[src/rtl/byte_mem_reader.sv]
// byte_mem_reader
//
// Read-side controller for a flattened byte storage array. On a start request
// it streams rd_len bytes beginning at rd_addr over a valid/ready handshake,
// wrapping the address modulo DEPTH. Each byte is sampled from mem_bus in a
// LOAD cycle, then presented until accepted, so there is one bubble per byte.
//
// Ports:
//   clk        in   single clock, rising edge
//   reset      in   synchronous, active-high reset
//   mem_bus    in   DEPTH*8 flattened storage, byte i at [8*i+7:8*i]
//   rd_start   in   burst request, sampled only while idle
//   rd_addr    in   first byte index of the burst
//   rd_len     in   number of bytes to emit (0 gives a bare rd_done)
//   rd_busy    out  high whenever a burst is in progress (not idle)
//   out_data   out  current byte, frozen while out_valid is high
//   out_valid  out  out_data is valid
//   out_ready  in   consumer accepts out_data
//   rd_done    out  one-cycle pulse after the final transfer
//
// All outputs come straight from flops.

module byte_mem_reader #(
    parameter int unsigned DEPTH  = 8,
    parameter int unsigned ADDR_W = 3,
    parameter int unsigned LEN_W  = 4
) (
    input  logic                 clk,
    input  logic                 reset,
    input  logic [DEPTH*8-1:0]   mem_bus,
    input  logic                 rd_start,
    input  logic [ADDR_W-1:0]    rd_addr,
    input  logic [LEN_W-1:0]     rd_len,
    output logic                 rd_busy,
    output logic [7:0]           out_data,
    output logic                 out_valid,
    input  logic                 out_ready,
    output logic                 rd_done
);

    typedef enum logic [1:0] {
        StIdle    = 2'd0,
        StLoad    = 2'd1,
        StPresent = 2'd2,
        StDone    = 2'd3
    } state_e;

    state_e              state_q, state_d;
    logic [ADDR_W-1:0]   ptr_q, ptr_d;
    logic [LEN_W-1:0]    remaining_q, remaining_d;
    logic [7:0]          out_data_q, out_data_d;
    logic                out_valid_q, out_valid_d;
    logic                rd_done_q, rd_done_d;
    logic                rd_busy_q, rd_busy_d;

    logic [7:0]          cur_byte;
    logic [LEN_W-1:0]    len_one;

    // Byte currently addressed by the read pointer.
    assign cur_byte = mem_bus[ptr_q*8 +: 8];
    assign len_one  = LEN_W'(1);

    // Next-state and output logic.
    always_comb begin
        state_d     = state_q;
        ptr_d       = ptr_q;
        remaining_d = remaining_q;
        out_data_d  = out_data_q;
        out_valid_d = out_valid_q;

        unique case (state_q)
            StIdle: begin
                if (rd_start) begin
                    if (rd_len != '0) begin
                        ptr_d       = rd_addr;
                        remaining_d = rd_len;
                        state_d     = StLoad;
                    end else begin
                        state_d = StDone;
                    end
                end
            end

            StLoad: begin
                // Sample the cell now; later mem_bus changes do not reach out_data.
                out_data_d  = cur_byte;
                out_valid_d = 1'b1;
                state_d     = StPresent;
            end

            StPresent: begin
                if (out_ready) begin
                    out_valid_d = 1'b0;
                    remaining_d = remaining_q - len_one;
                    // Pointer width equals log2(DEPTH), so overflow is the wrap.
                    ptr_d       = ptr_q + 1'b1;
                    state_d     = (remaining_q == len_one) ? StDone : StLoad;
                end
            end

            StDone: begin
                state_d = StIdle;
            end

            default: begin
                state_d = StIdle;
            end
        endcase

        // Registered status flags are derived from the state being entered.
        rd_done_d = (state_d == StDone);
        rd_busy_d = (state_d != StIdle);
    end

    always_ff @(posedge clk) begin
        if (reset) begin
            state_q     <= StIdle;
            ptr_q       <= '0;
            remaining_q <= '0;
            out_data_q  <= '0;
            out_valid_q <= 1'b0;
            rd_done_q   <= 1'b0;
            rd_busy_q   <= 1'b0;
        end else begin
            state_q     <= state_d;
            ptr_q       <= ptr_d;
            remaining_q <= remaining_d;
            out_data_q  <= out_data_d;
            out_valid_q <= out_valid_d;
            rd_done_q   <= rd_done_d;
            rd_busy_q   <= rd_busy_d;
        end
    end

    assign out_data  = out_data_q;
    assign out_valid = out_valid_q;
    assign rd_done   = rd_done_q;
    assign rd_busy   = rd_busy_q;

endmodule

[config.mk]
export PLATFORM = asap7
export DESIGN_NAME = byte_mem_reader
export DESIGN_NICKNAME = d
export VERILOG_FILES = /design/src/rtl/byte_mem_reader.sv
export SDC_FILE = /design/constraint.sdc
export NUM_CORES = 1
export LEC_CHECK = 0
export BUFFER_PORTS_ARGS = -buffer_cell BUFx2_ASAP7_75t_R
export CAP_MARGIN = 40
export CORE_UTILIZATION = 40
export CORNER = BC
export CTS_BUF_LIST = BUFx16f_ASAP7_75t_R
export DETAILED_ROUTE_END_ITERATION = 6
export PLACE_DENSITY = 0.7
export SYNTH_ARGS = -nofsm -noshare
export SYNTH_HDL_FRONTEND = slang
export SYNTH_SLANG_ARGS = --single-unit
[constraint.sdc]
# times in ps, capacitances in fF
create_clock -name clk -period 410 [get_ports clk]
set_input_delay 20.5 -clock clk [delete_from_list [all_inputs] [get_ports clk]]
set_output_delay 20.5 -clock clk [all_outputs]
set_load 5 [all_outputs]
==> results by group, run 1 <==
Run status
  – Outcome: completed

Timing
  – Setup violations, final: 0
  – Final Max Tran Viols: 0
  – Final period util: 0.589
  – Max Fclk: just over 4 GHz
  – Final hold violation count: 0
  – RSZ-0062 raised after global routing: false
  – Fin Setup TNS: 0 ps
  – Setup ws final: 169 ps
  – Min Clock Period, post-route: around 240 ps
  – Clock Skew: 1.71 ps
  – Slew Limit Headroom: 0.638
  – Actual slew at the worst max-slew pin: 116 ps

GRT
  – GRT M2 Usage: 0.172
  – Largest net degree at the start of global routing: 50
  – GR peak layer: M2
  – Vias in the first global route: 2081
  – Total Routing Usage GR: 0.0741
  – Grt M3 use: 0.130
  – Grt M4 use: 0.0233
  – Gr ovfl total: 0
  – First-pass GRT wire length: between 900 and 1000 um

Yosys
  – Register area share after synthesis: 0.238
  – Synth top area share: 0.238
  – Post-Syn Nets: between 200 and 300
  – Synth unique cells: 30
  – Mapped Area: 24.5 um2
  – Synth top area cells: DFFHQNx1 24%, OAI21x1 10%, AOI21x1 9.0%, OA211x2 8.1%, NAND2x1 6.4%
  – Synthesized instance count: 216
  – Synth area leader: DFFHQNx1
  – #FFs+latches synth: 20
  – Syn Area/Cell: 0.113 um2
  – Synth warnings: 1

Run
  – Max-Cap Viols: 0

Placement
  – Hpwl dp: 461 um
  – Placed Cells incl. Taps: between 300 and 400
  – # port buffers: between 80 and 90
  – Placer Congestion: 0.523
  – Dpl ws: approximately 170 ps

Worst hold path
  – Hold crit path type: in -> reg

Pwr
  – Worst vdd ir: roughly 4 mV
  – Pwr per Cell Area: 9210 nW/um2
  – LEAKAGE: 0.0195 uW

Final layout
  – Area grow syn2layout: 30.0%
  – Final cell count without fillers: 346
  – Final net count: 366
  – Final core utilization: 0.542
  – N_diodes: 0
  – Share of cells above drive strength 1: 0.479

Clocking
  – Post_cts resized: 0
  – CTS hold repair buffers: 0
  – Clock Latency Late Sink: 29 ps
  – Post-CTS Setup Bufs: 0
  – Deepest clock path buffer count: 2
  – Clock Pin Slew Worst Setup and Hold Paths: 9 ps
  – Clock tree from TritonCTS: done
  – Root Driver: BUFx16f
  – CTS sink count: 20
  – H-tree Lvls: 1
  – CTS Buf Count: 3

Floorplan
  – # IOs: 86
  – DIE HEIGHT: 9.83 um
  – Initial core utilization: 0.417
  – Horiz. Die Dim: 9.83 um
  – Die ar.: 96.5 um2
  – Site Rows: 28
  – Core area: about 59 um2

Worst setup path
  – CP required: 430 ps
  – Critical path arrival: 261 ps
  – Setup crit end kind: register
  – Critical path type: reg -> reg
  – R2r setup slk: 169 ps
  – CP Max Fanout: 49
  – Crit path launch type: register

Drt
  – Drt drc: 0
  – Vias/cell: 6.30
  – Drt wl/cell: 1.68 um
  – Via Count: roughly 2200
  – Pre-antenna DRT Iters: 2
  – Drt total wl: 583 um
  – Detailed Route Iter0 Violations: 41
  – Post-route ant nets: 0
## path summary, 6_finish.rpt
path	startpoint	endpoint	cells past startpoint
setup / recovery	ptr_q[1]	ptr_q[2]	5
hold / removal	reset	remaining_q[0]	2
setup reg to reg	ptr_q[1]	ptr_q[2]	5
hold reg to reg	out_data[4]	out_data[4]	2
## stage by stage
| stage | hold slack (ps) | area, um2 | power (uW) |
|---|---|---|---|
| 2_1_floorplan | 28.2 | 24.5 | 176 |
| 3_3_place_gp | 40.0 | 30.8 | 196 |
| 3_5_place_dp | 40.2 | 30.8 | 197 |
| 4_1_cts | 9.42 | 31.8 | 295 |
| 5_1_grt | 10.1 | 31.8 | 302 |
| 6_report | 8.99 | 31.8 | 293 |
## routing by layer
layer / routed length [um] / share of wire
M2: 224 / 0.38
M3: 247 / 0.42
M4: 59 / 0.10
M5: 51 / 0.087
M6: 0 / 0
M7: 0 / 0
## where the power goes
group | switching (uW) | internal [uW]
Clock | 30.5 | 67.6
Combinational | 54.1 | 48.7
Sequential | 7.31 | 85.0
## placed cells by master (no fill, tap or decap), types with 6 or more instances in the layout
cell / instances
OR2x2: 16
AND2x2: 6
AO32x1: 13
AOI21x1: 19
OA211x2: 17
DFFHQNx1: 20
BUFx2: 85
OAI21x1: 22
INVx1: 34
NAND2x1: 18
## cell families (layout without fill, tap and decap cells)
family	count (synthesis)	count (layout)	synth area share
buf+inv	52	126	0.130
simple gates	59	59	0.221
flops	20	20	0.238
compound gates	85	85	0.410
## state kept, by name, summed over array words and instances (netlist names)
| register | flops |
|---|---|
| rd_done | 1 |
| rd_busy | 1 |
| remaining_q | 4 |
| ptr_q | 3 |
| out_data | 8 |
| state_q | 2 |
| out_valid | 1 |
## critical path, stage by stage, from the launching register on
cell and delay [ps]:
DFFHQNx1 45, BUFx3 39, INVx2 60, AND5x1 39, AO21x1 12, AO32x1 17
## area by class of cell
class / count / area [um2]
Fill cell: 360 / 26.9
Multi-Input combinational cell: 144 / 15.5
Clock inverter: 1 / 0.0583
Timing Repair Buffer: 86 / 6.28
Sequential cell: 20 / 5.83
Inverter: 36 / 1.60
Tap cell: 56 / 1.63
Clock buffer: 3 / 0.962
## cell usage after synthesis (all sizes together)
cell type,count
OR2,16
DFFHQN,20
BUF,16
AOI21,19
AND3,5
NAND2,19
AND5,1
OA31,1
AND2,7
OR3,1
AO21,5
OA21,4
OR4,1
OA211,17
AO32,13
OAI21,22
AOI221,2
NOR2,6
AND4,3
INV,36
AO221,1
OAI22,1
No activity file was read; power rests on OpenSTA's default activity.
==> run 2: changes to the inputs <==
==> constraint.sdc (replaced) <==
# times in ps, capacitances in fF
create_clock -name clk -period 240 [get_ports clk]
set_input_delay 12 -clock clk [delete_from_list [all_inputs] [get_ports clk]]
set_output_delay 12 -clock clk [all_outputs]
set_load 5 [all_outputs]
==> run 2 against run 1 <==
Compared with the run above: first-iteration DRC count up 66%; via count rose by 2.2%; maximum frequency grew 25%; non-clock buffer count rose by 2; highest routed layer unchanged; final area increased by 0.37%; clock-buffer cell count is the same; largest cell class unchanged; clock skew up 0.60 ps; worst hold slack worse by 8.7 ps; sequential cell count is the same.
==> results by group, run 2 (synthesis gave the netlist of run 1 again) <==
Placement
  – # port buffers: 85 (unchanged)
  – Hpwl dp: 481 um (+4.3%)
  – Placer Congestion: 0.529 (+1.1%)

Final layout
  – Area grow syn2layout: 30.5%
  – Commonest non-fill, non-tap cell in the layout: BUFx2
  – FILL cells: 343 (-4.7%)
  – Share of cells above drive strength 1: 0.481 (+0.00179)
  – N_diodes: 0 (unchanged)
  – Final net count: 368 (+0.55%)
  – Final core utilization: 0.544 (+0.00198)
  – Most frequent cells in the layout: 85 x BUFx2, 34 x INVx1, 22 x OAI21x1
  – Max reg flops: 8 (unchanged)

Worst setup path
  – CP required: 259 ps (-171 ps)
  – Critical path arrival: 213 ps (-49 ps)
  – CP Max Fanout: 14 (-71%)
  – Crit path launch type: register
  – Setup crit end kind: register
  – Critical path type: reg -> reg

Worst hold path
  – Hold crit path type: in -> reg

Floorplan
  – Initial core utilization: 0.417 (unchanged)
  – Core area: 58.8 um2 (unchanged)
  – DIE HEIGHT: 9.83 um (unchanged)
  – # IOs: 86 (unchanged)
  – Site Rows: 28 (unchanged)
  – Horiz. Die Dim: 9.83 um (unchanged)
  – Die ar.: 96.5 um2 (unchanged)

Clocking
  – Clock Latency Late Sink: 29 ps (about the same)
  – CTS Buf Count: 3 (unchanged)
  – CTS sink count: 20 (unchanged)
  – Post_cts resized: 0 (unchanged)
  – Deepest clock path buffer count: 2 (unchanged)
  – Clock Pin Slew Worst Setup and Hold Paths: 10 ps (about the same)
  – Clock tree from TritonCTS: done
  – Post-CTS Setup Bufs: 0 (unchanged)
  – Root Driver: BUFx16f
  – CTS hold repair buffers: 0 (unchanged)
  – H-tree Lvls: 1 (unchanged)

Drt
  – Drt wl/cell: 1.71 um (+1.8%)
  – Drt drc: 0 (unchanged)
  – Post-route ant nets: 0 (unchanged)
  – Via Count: 2227 (+2.2%)
  – Drt total wl: 595 um (+2.1%)
  – Detailed Route Iter0 Violations: 68 (+66%)
  – Pre-antenna DRT Iters: 3 (+1)
  – Vias/cell: 6.42 (+1.9%)

GRT
  – Vias in the first global route: 2076 (-0.24%)
  – Gr ovfl total: 0 (unchanged)
  – Largest net degree at the start of global routing: 32 (-36%)
  – First-pass GRT wire length: 932 um (+0.22%)
  – Total Routing Usage GR: 0.0750 (+0.000909)

Timing
  – Min Clock Period, post-route: 193 ps (-48.1 ps)
  – Max Fclk: 5.17 GHz (+25%)
  – Actual slew at the worst max-slew pin: 101 ps (-14.6 ps)
  – Setup violations, final: 0 (unchanged)
  – Slew Limit Headroom: 0.683 (+0.0455)
  – Final Max Tran Viols: 0 (unchanged)
  – Final period util: 0.805 (+0.217)
  – Final hold violation count: 0 (unchanged)
  – RSZ-0062 raised after global routing: false
  – Clock Skew: 2.31 ps (+0.602 ps)
  – Fin Setup TNS: 0 ps (unchanged)

Pwr
  – Worst vdd ir: 5.96 mV (+45%)
  – LEAKAGE: 0.0197 uW (+1.0%)
  – Pwr per Cell Area: 15500 nW/um2 (+69%)

Run status
  – Outcome: completed

Run
  – Max-Cap Viols: 0 (unchanged)
==> run 2: final timing paths <==
check,startpoint,endpoint,slack [ps],cells past startpoint
min,reset,remaining_q[0],0.2,2
min reg2reg,out_data[4],out_data[4],44,2
max,state_q[1],remaining_q[3],47,4
max reg2reg,state_q[1],remaining_q[3],47,4
==> run 2: stage by stage <==
step	power, uW	hold slack, ps	std cells	area, um2	worst slack, ps
2_1_floorplan	301	19.7	216	24.5	80.6
3_3_place_gp	337	31.5	344	31.0	47.9
3_5_place_dp	337	31.7	344	31.0	46.7
4_1_cts	498	1.06	347	32.0	50.0
5_1_grt	509	1.50	347	32.0	45.2
6_report	496	0.245	347	32.0	46.7
==> run 2: metal layers <==
layer	routed length (um)	GRT usage	vias up	share of wire
M1	-	-	899	-
M2	211	0.162	1118	0.35
M3	266	0.140	156	0.45
M4	70	0.0295	54	0.12
M5	47	0.0373	0	0.079
M6	0	0	0	0
M7	0	0	-	0
==> run 2: final cells by class <==
type                            count  area [um2]  area share
Clock buffer                        3       0.962      0.0301
Multi-Input combinational cell    144        15.5       0.484
Sequential cell                    20        5.83       0.182
Timing Repair Buffer               88        6.46       0.202
Inverter                           36        1.60      0.0502
Tap cell                           56        1.63      0.0511
==> run 2: where the power goes <==
group          internal, uW  switching (uW)
registers               145            10.5
logic                  83.7            95.0
clock network           114            47.7
total                   343             153
==> run 2: critical path: stages (launching register included) <==
cell	delay (ps)
DFFHQNx1	52
INVx2	25
AO32x1	62
OA21x2	26
OA21x2	15
==> run 3: changes to the inputs <==
==> constraint.sdc (replaced) <==
# times in ps, capacitances in fF
create_clock -name clk -period 180 [get_ports clk]
set_input_delay 9 -clock clk [delete_from_list [all_inputs] [get_ports clk]]
set_output_delay 9 -clock clk [all_outputs]
set_load 5 [all_outputs]
==> run 3 against run 2 <==
Compared with the run above: global-route usage up 0.15 points; critical path depth up 1; routed wire length up 0.17%; core utilization up 1.7 points; sequential share of layout area down 0.56 points; worst setup slack worse by 24 ps; highest routed layer unchanged.
==> results by group, run 3 (synthesis gave the netlist of run 1 again) <==
Run status
  – Outcome: completed

GRT
  – Vias in the first global route: 2223 (+7.1%)
  – Gr ovfl total: 0 (unchanged)
  – Total Routing Usage GR: 0.0765 (+0.00148)
  – Largest net degree at the start of global routing: 29 (-9.4%)
  – First-pass GRT wire length: 971 um (+4.2%)

Clocking
  – Deepest clock path buffer count: 2 (unchanged)
  – Clock Pin Slew Worst Setup and Hold Paths: 8 ps (-2 ps)
  – CTS hold repair buffers: 1 (+1)
  – CTS Buf Count: 3 (unchanged)
  – Clock tree from TritonCTS: done
  – CTS sink count: 20 (unchanged)
  – Post-CTS Setup Bufs: 0 (unchanged)
  – H-tree Lvls: 1 (unchanged)
  – Clock Latency Late Sink: 28 ps (about the same)
  – Post_cts resized: 0 (unchanged)
  – Root Driver: BUFx16f

Placement
  – Placer Congestion: 0.532 (+0.57%)
  – # port buffers: 85 (unchanged)
  – Post-placement cell area: 31.9 um2 (+3.0%)
  – Hpwl dp: 491 um (+2.2%)

Timing
  – Min Clock Period, post-route: 158 ps (-35.5 ps)
  – Final period util: 0.877 (+0.0712)
  – Fin Setup TNS: 0 ps (unchanged)
  – RSZ-0062 raised after global routing: false
  – Slew Limit Headroom: 0.824 (+0.140)
  – Clock Skew: 1.50 ps (-0.806 ps)
  – Final Max Tran Viols: 0 (unchanged)
  – Max Fclk: 6.34 GHz (+23%)
  – Final hold violation count: 0 (unchanged)
  – Setup violations, final: 0 (unchanged)
  – Actual slew at the worst max-slew pin: 56.5 ps (-44.9 ps)

Worst setup path
  – CP required: 200 ps (-60 ps)
  – Critical path type: reg -> reg
  – CP Max Fanout: 5 (-9)
  – R2r startpoint: state_q[1]
  – Crit path launch type: register
  – R2r setup slk: 22 ps (-24 ps)
  – Setup crit end kind: register
  – Critical path arrival: 178 ps (-35 ps)
  – RR Endpoint: remaining_q[3]
  – Worst r2r path cells: 5 (+1)

Drt
  – Post-route ant nets: 0 (unchanged)
  – Post-route M2 wirelength: 234 um (+11%)
  – DR top layer: M5
  – Via Count: 2245 (+0.81%)
  – Drt wl/cell: 1.67 um (-2.4%)
  – Drt drc: 0 (unchanged)
  – Detailed Route Iter0 Violations: 60 (-12%)
  – M4 wire length: 49 um (-30%)
  – Drt total wl: 596 um (+0.17%)
  – Pre-antenna DRT Iters: 2 (-1)
  – WL M3: 264 um (-0.75%)
  – Vias/cell: 6.31 (-1.7%)

Final layout
  – Max reg flops: 8 (unchanged)
  – N_diodes: 0 (unchanged)
  – Share of cells above drive strength 1: 0.497 (+0.0156)
  – Most frequent cells in the layout: 86 x BUFx2, 34 x INVx1, 22 x OAI21x1
  – Post-route cell area: 33.0 um2 (+3.1%)
  – Area grow syn2layout: 34.6%
  – Final net count: 377 (+2.4%)
  – Final core utilization: 0.561 (+0.0171)
  – Commonest non-fill, non-tap cell in the layout: BUFx2

Pwr
  – Pwr per Cell Area: 20400 nW/um2 (+32%)
  – LEAKAGE: 0.0208 uW (+6.0%)
  – Worst vdd ir: 9.45 mV (+59%)
  – Pwr Total: 674 uW (+36%)

Worst hold path
  – Min-Delay Endpoint: ptr_q[0]
  – Hold Crit Start: rd_addr[0]
  – Hold crit path type: in -> reg
  – Hold depth: 3 (+1)

Floorplan
  – Horiz. Die Dim: 9.83 um (unchanged)
  – Die ar.: 96.5 um2 (unchanged)
  – Initial core utilization: 0.417 (unchanged)
  – Core area: 58.8 um2 (unchanged)
  – # IOs: 86 (unchanged)
  – DIE HEIGHT: 9.83 um (unchanged)
  – Site Rows: 28 (unchanged)

Run
  – Max-Cap Viols: 0 (unchanged)
-- run 3: changes by cell type in the layout (fill, tap and decap cells not counted) --
cell    before  now
BUFx2       85   86
BUFx3        3    7
BUFx6f       0    4
-- run 3: critical path: stages, from the launching register on --
cell,delay [ps]
DFFHQNx1,48
AND3x1,21
AO32x1,29
BUFx3,19
OA21x2,16
OA21x2,15
-- run 3: how the worst max path moves through the flow --
stage | from | to | cells after the start
after floorplan | state_q[1] | remaining_q[3] | 7
after global placement | state_q[1] | remaining_q[3] | 5
after detailed placement | state_q[1] | remaining_q[3] | 5
after CTS | state_q[1] | remaining_q[3] | 5
after global routing | ptr_q[1] | out_data[0] | 5
final | state_q[1] | remaining_q[3] | 5
-- run 3: report_power, final --
group	total, uW	internal [uW]	switching (uW)	leakage [uW]
sequential	204	194	10.6	0.00326
combinational	255	122	133	0.0166
clock	214	152	62.2	0.000978
-- run 3: layer usage --
metal | up-vias | global-route usage
M2 | 1130 | 0.173
M3 | 146 | 0.141
M1 | 917 | -
M4 | 52 | 0.0233
M7 | - | 0
M6 | 0 | 0
M5 | 0 | 0.0382
-- run 3: layout make-up --
type	count	area, um2
tap	56	1.63
timing repair buffer	97	7.46
sequential	20	5.83
inverter	36	1.60
clock buffer	3	0.962
fill	323	25.8
multi-input combinational	144	15.5
-- run 3: stage by stage --
step	setup slack, ps	std cells	hold WS [ps]
after floorplan	20.6	216	16.7
after global placement	20.6	352	27.9
after detailed placement	19.1	352	28.5
after CTS	22.5	356	1.40
after global routing	17.8	356	1.92
final	22.2	356	2.21
